$ cat config.mk
export PLATFORM = asap7
export DESIGN_NAME = mode_ctrl
export DESIGN_NICKNAME = d
export VERILOG_FILES = /design/src/rtl/mode_ctrl.sv
export SDC_FILE = /design/constraint.sdc
export NUM_CORES = 1
export LEC_CHECK = 0
export BUFFER_PORTS_ARGS = -buffer_cell BUFx4_ASAP7_75t_R
export CORE_ASPECT_RATIO = 2
export CORE_MARGIN = 1
export CORE_UTILIZATION = 50
export CORNER = TC
export DETAILED_ROUTE_END_ITERATION = 7
export HOLD_SLACK_MARGIN = 6.0
export PLACE_DENSITY = 0.81
export SLEW_MARGIN = 20
export SYNTH_ARGS = -nofsm -noshare
export SYNTH_HDL_FRONTEND = slang
export SYNTH_SLANG_ARGS = --single-unit
$ cat constraint.sdc
# times in ps, capacitances in fF
create_clock -name clk -period 340 [get_ports clk]
set_clock_uncertainty 5 [all_clocks]
set_input_delay 68 -clock clk [delete_from_list [all_inputs] [get_ports clk]]
set_output_delay 68 -clock clk [all_outputs]
set_load 0.5 [all_outputs]
$ cat src/rtl/mode_ctrl.sv
// Top-level piano mode controller: qualifies one-hot mode switches over a stability window,
// defers changes while the active engine is busy, and blinks the LEDs on invalid selections.
module mode_ctrl #(
  parameter int NUM_MODES    = 3,
  parameter int DEFAULT_MODE = 0,
  parameter int HOLD_CYCLES  = 4,
  parameter int BLINK_DIV    = 8
) (
  input  logic                 clk,
  input  logic                 rst,
  input  logic [NUM_MODES-1:0] sel_in,
  input  logic                 busy,
  output logic [NUM_MODES-1:0] mode,
  output logic                 mode_valid,
  output logic                 mode_chg,
  output logic [NUM_MODES-1:0] mode_led,
  output logic                 err
);

  localparam int CNT_W = $clog2(HOLD_CYCLES + 1);
  localparam int BLK_W = $clog2(BLINK_DIV + 1);
  localparam logic [NUM_MODES-1:0] DEF_MODE = NUM_MODES'(1) << DEFAULT_MODE;
  localparam logic [CNT_W-1:0]     HOLD_MAX = CNT_W'(HOLD_CYCLES);
  localparam logic [BLK_W-1:0]     BLK_LAST = BLK_W'(BLINK_DIV - 1);

  typedef enum logic [1:0] {
    ACTIVE,
    WAIT_IDLE,
    ERR
  } state_t;

  state_t               state, state_n;
  logic [NUM_MODES-1:0] sel_q;
  logic [NUM_MODES-1:0] pend, pend_n;
  logic [NUM_MODES-1:0] mode_n;
  logic [CNT_W-1:0]     stab_cnt;
  logic [BLK_W-1:0]     blink_cnt, blink_cnt_n;
  logic                 phase, phase_n;
  logic                 chg_n;
  logic                 qual;
  logic                 legal;

  assign qual  = (stab_cnt == HOLD_MAX);
  assign legal = ($countones(sel_q) == 1);

  // Qualifier: stab_cnt counts how long sel_in has matched its previous sample.
  // NOTE: sequential state uses non-blocking (<=) so every register sees pre-edge values.
  always_ff @(posedge clk) begin
    if (rst) begin
      sel_q    <= '0;
      stab_cnt <= '0;
    end else begin
      sel_q <= sel_in;
      if (sel_in != sel_q) begin
        stab_cnt <= '0;
      end else if (!qual) begin
        stab_cnt <= stab_cnt + CNT_W'(1);
      end
    end
  end

  // NOTE: every always_comb output gets a default first, so no path can infer a latch.
  always_comb begin
    state_n     = state;
    mode_n      = mode;
    pend_n      = pend;
    chg_n       = 1'b0;
    blink_cnt_n = '0;
    phase_n     = 1'b0;
    unique case (state)
      ACTIVE: begin
        if (qual) begin
          if (!legal) begin
            state_n = ERR;
            mode_n  = '0;
            chg_n   = 1'b1;
            phase_n = 1'b1;
          end else if (sel_q != mode) begin
            if (busy) begin
              pend_n  = sel_q;
              state_n = WAIT_IDLE;
            end else begin
              mode_n = sel_q;
              chg_n  = 1'b1;
            end
          end
        end
      end
      WAIT_IDLE: begin
        // Any disturbance of the pending selection drops it; it must re-qualify from ACTIVE.
        if (!qual || (sel_q != pend)) begin
          state_n = ACTIVE;
        end else if (!busy) begin
          mode_n  = pend;
          chg_n   = 1'b1;
          state_n = ACTIVE;
        end
      end
      ERR: begin
        if (qual && legal) begin
          mode_n  = sel_q;
          chg_n   = 1'b1;
          state_n = ACTIVE;
        end else if (blink_cnt == BLK_LAST) begin
          phase_n = ~phase;
        end else begin
          blink_cnt_n = blink_cnt + BLK_W'(1);
          phase_n     = phase;
        end
      end
      default: state_n = ACTIVE;
    endcase
  end

  // Outputs are registered from next-state values so they all move on the same edge.
  always_ff @(posedge clk) begin
    if (rst) begin
      state      <= ACTIVE;
      mode       <= DEF_MODE;
      pend       <= '0;
      mode_chg   <= 1'b0;
      mode_valid <= 1'b1;
      err        <= 1'b0;
      mode_led   <= DEF_MODE;
      blink_cnt  <= '0;
      phase      <= 1'b0;
    end else begin
      state      <= state_n;
      mode       <= mode_n;
      pend       <= pend_n;
      mode_chg   <= chg_n;
      mode_valid <= (state_n != ERR);
      err        <= (state_n == ERR);
      mode_led   <= (state_n == ERR) ? {NUM_MODES{phase_n}} : mode_n;
      blink_cnt  <= blink_cnt_n;
      phase      <= phase_n;
    end
  end

endmodule

Word-level counts from Yosys, hierarchy flattened
Cells that the tools add are included.
Widths: inputs -> output; s select.
{"block": "op_classes", "n_addsub": 4, "eq_ne": 10, "mux": 29, "bitwise_logic": 2, "reduce_logical": 7}
{"operator": "$mux 3", "n": 8}
{"operator": "$mux 2", "n": 7}
{"operator": "$mux 1", "n": 10}
{"operator": "$ne 3x3->1", "n": 3}
{"operator": "$pmux 3 s3", "n": 1}
{"operator": "$pmux 2 s3", "n": 1}
{"operator": "$reduce_and 5->1", "n": 1}
{"operator": "$add 4x1->4 const B", "n": 1}
{"operator": "$eq 2x2->1 const B", "n": 2}
{"operator": "$eq 4x3->1 const B", "n": 1}
{"operator": "$reduce_or 4->1", "n": 1}
{"operator": "$add 2x1->3", "n": 1}
{"operator": "$add 3x1->3 const B", "n": 1}
{"operator": "$eq 3x1->1 const B", "n": 1}
{"operator": "$eq 3x3->1 const B", "n": 1}
{"operator": "$pmux 1 s3", "n": 1}
{"operator": "$add 1x1->2", "n": 1}
{"operator": "$eq 2x1->1 const B", "n": 1}
{"operator": "$logic_not 2->1", "n": 1}
{"operator": "$ne 2x2->1 const B", "n": 1}
{"operator": "$not 1->1", "n": 2}
{"operator": "$pmux 1 s2", "n": 1}
{"operator": "$reduce_or 2->1", "n": 1}
{"operator": "$logic_and 1x1->1", "n": 1}
{"operator": "other kinds (2)", "n": 2}
{"block": "totals", "register_bits": 25, "in_bits": 6, "elab_cells": 63}

Depth between registers and ports, before layout
{"block": "logic_depth", "word_depth": 8, "mapped_depth": 7}

Worst setup path before layout
Ideal clock, no wire load.
{"block": "synth_path", "path_type": "register to register", "from": "register sel_q[0]", "to": "register mode_led[0]", "setup_ps": 21.3, "arrival_time_ps": 253.8, "setup_slack_ps": 59.8, "path_stages_with_launch": 7, "synth_period_minus_slack_ps": 280.2, "path_cell_list": "DFFHQNx1 BUFx6f XOR2x1 OR5x1 OR3x1 OA211x2 NAND3x2"}
{"block": "synth_between", "elab_chain_cells": 8}
{"item": "from (decl)", "line_no": "33", "rtl": "logic [NUM_MODES-1:0] sel_q;"}
{"item": "from (signal assigned)", "line_no": "53", "rtl": "sel_q <= sel_in;"}
{"item": "$add 1x1->2 (not written as such)", "line_no": "44", "rtl": "assign legal = ($countones(sel_q) == 1);"}
{"item": "$add 2x1->3 (not written as such)", "line_no": "44"}
{"item": "$eq 3x1->1", "line_no": "44"}
{"item": "$mux 2 or $logic_and 1x1->1 (tied branches)", "line_no": "73, 100"}
{"item": "$mux 2 (on tied branches)", "line_no": "72, 100"}
{"item": "$pmux 2 s3", "line_no": "70", "rtl": "unique case (state)"}
{"item": "$eq 2x2->1", "line_no": "134", "rtl": "mode_led <= (state_n == ERR) ? {NUM_MODES{phase_n}} : mode_n;"}
{"item": "$mux 3 (*)", "line_no": "134"}
{"item": "to (signal assigned)", "line_no": "134"}
{"item": "to (decl)", "line_no": "16", "rtl": "output logic [NUM_MODES-1:0] mode_led,"}
Mark *: on every way between the ends. The rest lies on a longest branch, timed or not.
A chain may end at the register's enable or synchronous reset.

Final worst setup path
Ends and elaborated chain as after synthesis.

==> impl_metrics.env <==
export IMPL_dieWidth_um=6.39
export IMPL_leakage_uw=0.0192
export IMPL_syn_area_um2=19.3
export IMPL_fin_crit_sh_pct=92.2
export IMPL_r2r_start="sel_q[0]$_SDFF_PP0_"
export IMPL_cts_setup_buffers=0
export IMPL_rsz0062_at_grt="no"
export IMPL_tightest_slew_ps=96.7
export IMPL_avgSynthCellArea_um2=0.133
export IMPL_path_max_fanout=9
export IMPL_cap_violations=0
export IMPL_place_congestion=0.508
export IMPL_diodes=0
export IMPL_drt_iter0_markers=45
export IMPL_clock_sinks=24
export IMPL_nets=161
export IMPL_htree_levels=1
export IMPL_drv_slew=0
export IMPL_worst_setup_path_start_kind="flip-flop"
export IMPL_routedWlPerCell_um=1.28
export IMPL_core_um2=37.3
export IMPL_ys_seq_area_share_pct=36.3
export IMPL_final_cell_mix="24 x DFFHQNx1, 20 x INVx1, 14 x BUFx4"
export IMPL_totalWireLength_um=279
export IMPL_mostFrequentLayoutCell="DFFHQNx1"
export IMPL_detailed_place_hpwl_um=225
export IMPL_status="completed"
export IMPL_fin_crit_ps=313
export IMPL_grt_pass1_vias=1151
export IMPL_startpoint="sel_q[0]$_SDFF_PP0_"
export IMPL_postCtsResizedCells=0
export IMPL_cts_root_buf="BUFx2"
export IMPL_peakVddDrop_mv=2.24
export IMPL_finalHoldViolations=0
export IMPL_ys_types=31
export IMPL_avgViaCountPerCell=5.44
export IMPL_yosys_warnings=1
export IMPL_die_h_um=10.8
export IMPL_clk_latency_ps=50
export IMPL_relSlewSlack_pct=69.8
export IMPL_grt_util_all_layers_pct=5.19
export IMPL_start_util_pct=51.6
export IMPL_io_buffers=14
export IMPL_drc=0
export IMPL_synth_seq_cells=24
export IMPL_clock_fmax_mhz=3190
export IMPL_timing_final_ws_setup_ps=26.6
export IMPL_row_count=32
export IMPL_cellPowerDensity_nw_per_um2=6220
export IMPL_crit_required_ps=371
export IMPL_syn_num_nets=151
export IMPL_tns_ps=0
export IMPL_antenna_left=0
export IMPL_setup_viol=0
export IMPL_worst_setup_path_end_kind="flip-flop"
export IMPL_cts_made_buffers=3
export IMPL_first_pass_iters=4
export IMPL_die_area_um2=68.8
export IMPL_ios=15
export IMPL_layout_drive_gt1_share_pct=33.1
export IMPL_cts_tree="built"
export IMPL_vias=1186
export IMPL_crit_type="reg2reg"
export IMPL_grt_overflow_total=0
export IMPL_critPathArrivalTime_ps=345
export IMPL_area_growth_pct=13.7
export IMPL_cts_hold_buf=0
export IMPL_fillers=206
export IMPL_worstHoldStart="rst"
export IMPL_clk_path_buf_depth=2
export IMPL_clk_pin_slew_ps=42
export IMPL_grt_max_degree=17
export IMPL_hold_class="in2reg"
export IMPL_dpl_worst_slack_ps=32.8
export IMPL_grt_pass1_wl_um=469
export IMPL_synthCells=145
-- logic make-up (layout without fill, tap and decap cells) --
| group | count (synthesis) | in the layout | synth area share [%] |
|---|---|---|---|
| AND/OR/NAND/NOR | 48 | 48 | 23.9 |
| buffers and inverters | 30 | 39 | 9.77 |
| XOR/XNOR | 12 | 12 | 10.1 |
| flip-flops | 24 | 24 | 36.3 |
| AO/OA/AOI/OAI | 31 | 31 | 19.8 |
-- report_power, final --
part / internal, µW / switching, µW
sequential: 83.3 / 1.94
combinational: 7.65 / 7.04
clock: 10.5 / 26.0
-- flip-flops by register name, summed over array words and instances (netlist names) --
name        flops
mode_chg        1
phase           1
state           1
mode_valid      1
mode            3
blink_cnt       4
mode_led        3
stab_cnt        3
err             1
sel_q           3
pend            3
-- critical path, stage by stage (launching register included) --
cell      delay, ps
DFFHQNx1         93
XOR2x1           39
OR5x1            61
OR3x1            39
OA211x2          44
NAND3x2          18
-- metal layers --
layer	GRT usage, %	vias to the layer above	part of all wire, %	routed length (µm)
M7	0	-	0	0
M6	0	0	0	0
M5	1.67	0	2.9	8
M4	0.963	12	4.7	13
M3	11.3	43	53	148
M2	11.1	627	39	108
M1	-	504	-	-
-- layout make-up --
class                           instances  area [µm²]  area share [%]
Multi-Input combinational cell         91        10.4            47.4
Sequential cell                        24        7.00            32.0
Tap cell                               64        1.87            8.52
Timing Repair Buffer                   14        1.43            6.52
Inverter                               21       0.933            4.26
Clock buffer                            3       0.219           0.999
Clock inverter                          1      0.0729           0.333
-- metrics by stage --
| step | util [%] | power [µW] | hold slack [ps] | cells | cell area [µm²] |
|---|---|---|---|---|---|
| after floorplan | - | 103 | 57.5 | 145 | 19.3 |
| after global placement | 57.9 | 104 | 59.4 | 214 | 21.6 |
| after detailed placement | 57.9 | 104 | 59.7 | 214 | 21.6 |
| final | 58.7 | 136 | 26.0 | 218 | 21.9 |
| after CTS | 58.7 | 137 | 25.3 | 218 | 21.9 |
| after global routing | 58.7 | 140 | 24.3 | 218 | 21.9 |
-- cells in the mapped netlist --
| cell | count | area share, % |
|---|---|---|
| AND2x2 | 10 | 4.5 |
| AND3x1 | 10 | 4.5 |
| AND4x1 | 1 | 0.53 |
| AO211x2 | 1 | 1.2 |
| AO21x1 | 7 | 3.2 |
| AO21x2 | 1 | 0.53 |
| AO221x1 | 4 | 3.0 |
| AO32x1 | 1 | 0.61 |
| AOI21x1 | 6 | 3.6 |
| AOI221x1 | 2 | 2.1 |
| BUFx2 | 5 | 1.9 |
| BUFx6f | 4 | 3.0 |
| DFFHQNx1 | 24 | 36 |
| INVx1 | 20 | 4.5 |
| INVx2 | 1 | 0.30 |
| NAND2x1 | 7 | 3.2 |
| NAND2x2 | 1 | 0.76 |
| NAND3x2 | 1 | 1.5 |
| NOR2x1 | 1 | 0.45 |
| OA211x2 | 4 | 2.4 |
| OA21x2 | 1 | 0.53 |
| OAI21x1 | 3 | 1.8 |
| OAI22x1 | 1 | 0.76 |
| OR2x2 | 3 | 1.4 |
| OR3x1 | 9 | 4.1 |
| OR4x1 | 1 | 0.53 |
| OR5x1 | 4 | 2.4 |
| XNOR2x1 | 1 | 0.91 |
| XNOR2x2 | 3 | 2.5 |
| XOR2x1 | 1 | 0.91 |
| XOR2x2 | 7 | 5.8 |
-- path summary, 6_finish.rpt --
path,endpoint,slack (ps),depth (start not counted)
worst min-delay path,state[0]$_SDFF_PP0_,26,2
worst min register to register,blink_cnt[3]$_SDFF_PP0_,58,2
worst max register to register,mode_led[0]$_SDFF_PP1_,27,5
worst max-delay path,mode_led[0]$_SDFF_PP1_,27,5
No activity file was read; power rests on OpenSTA's default activity.
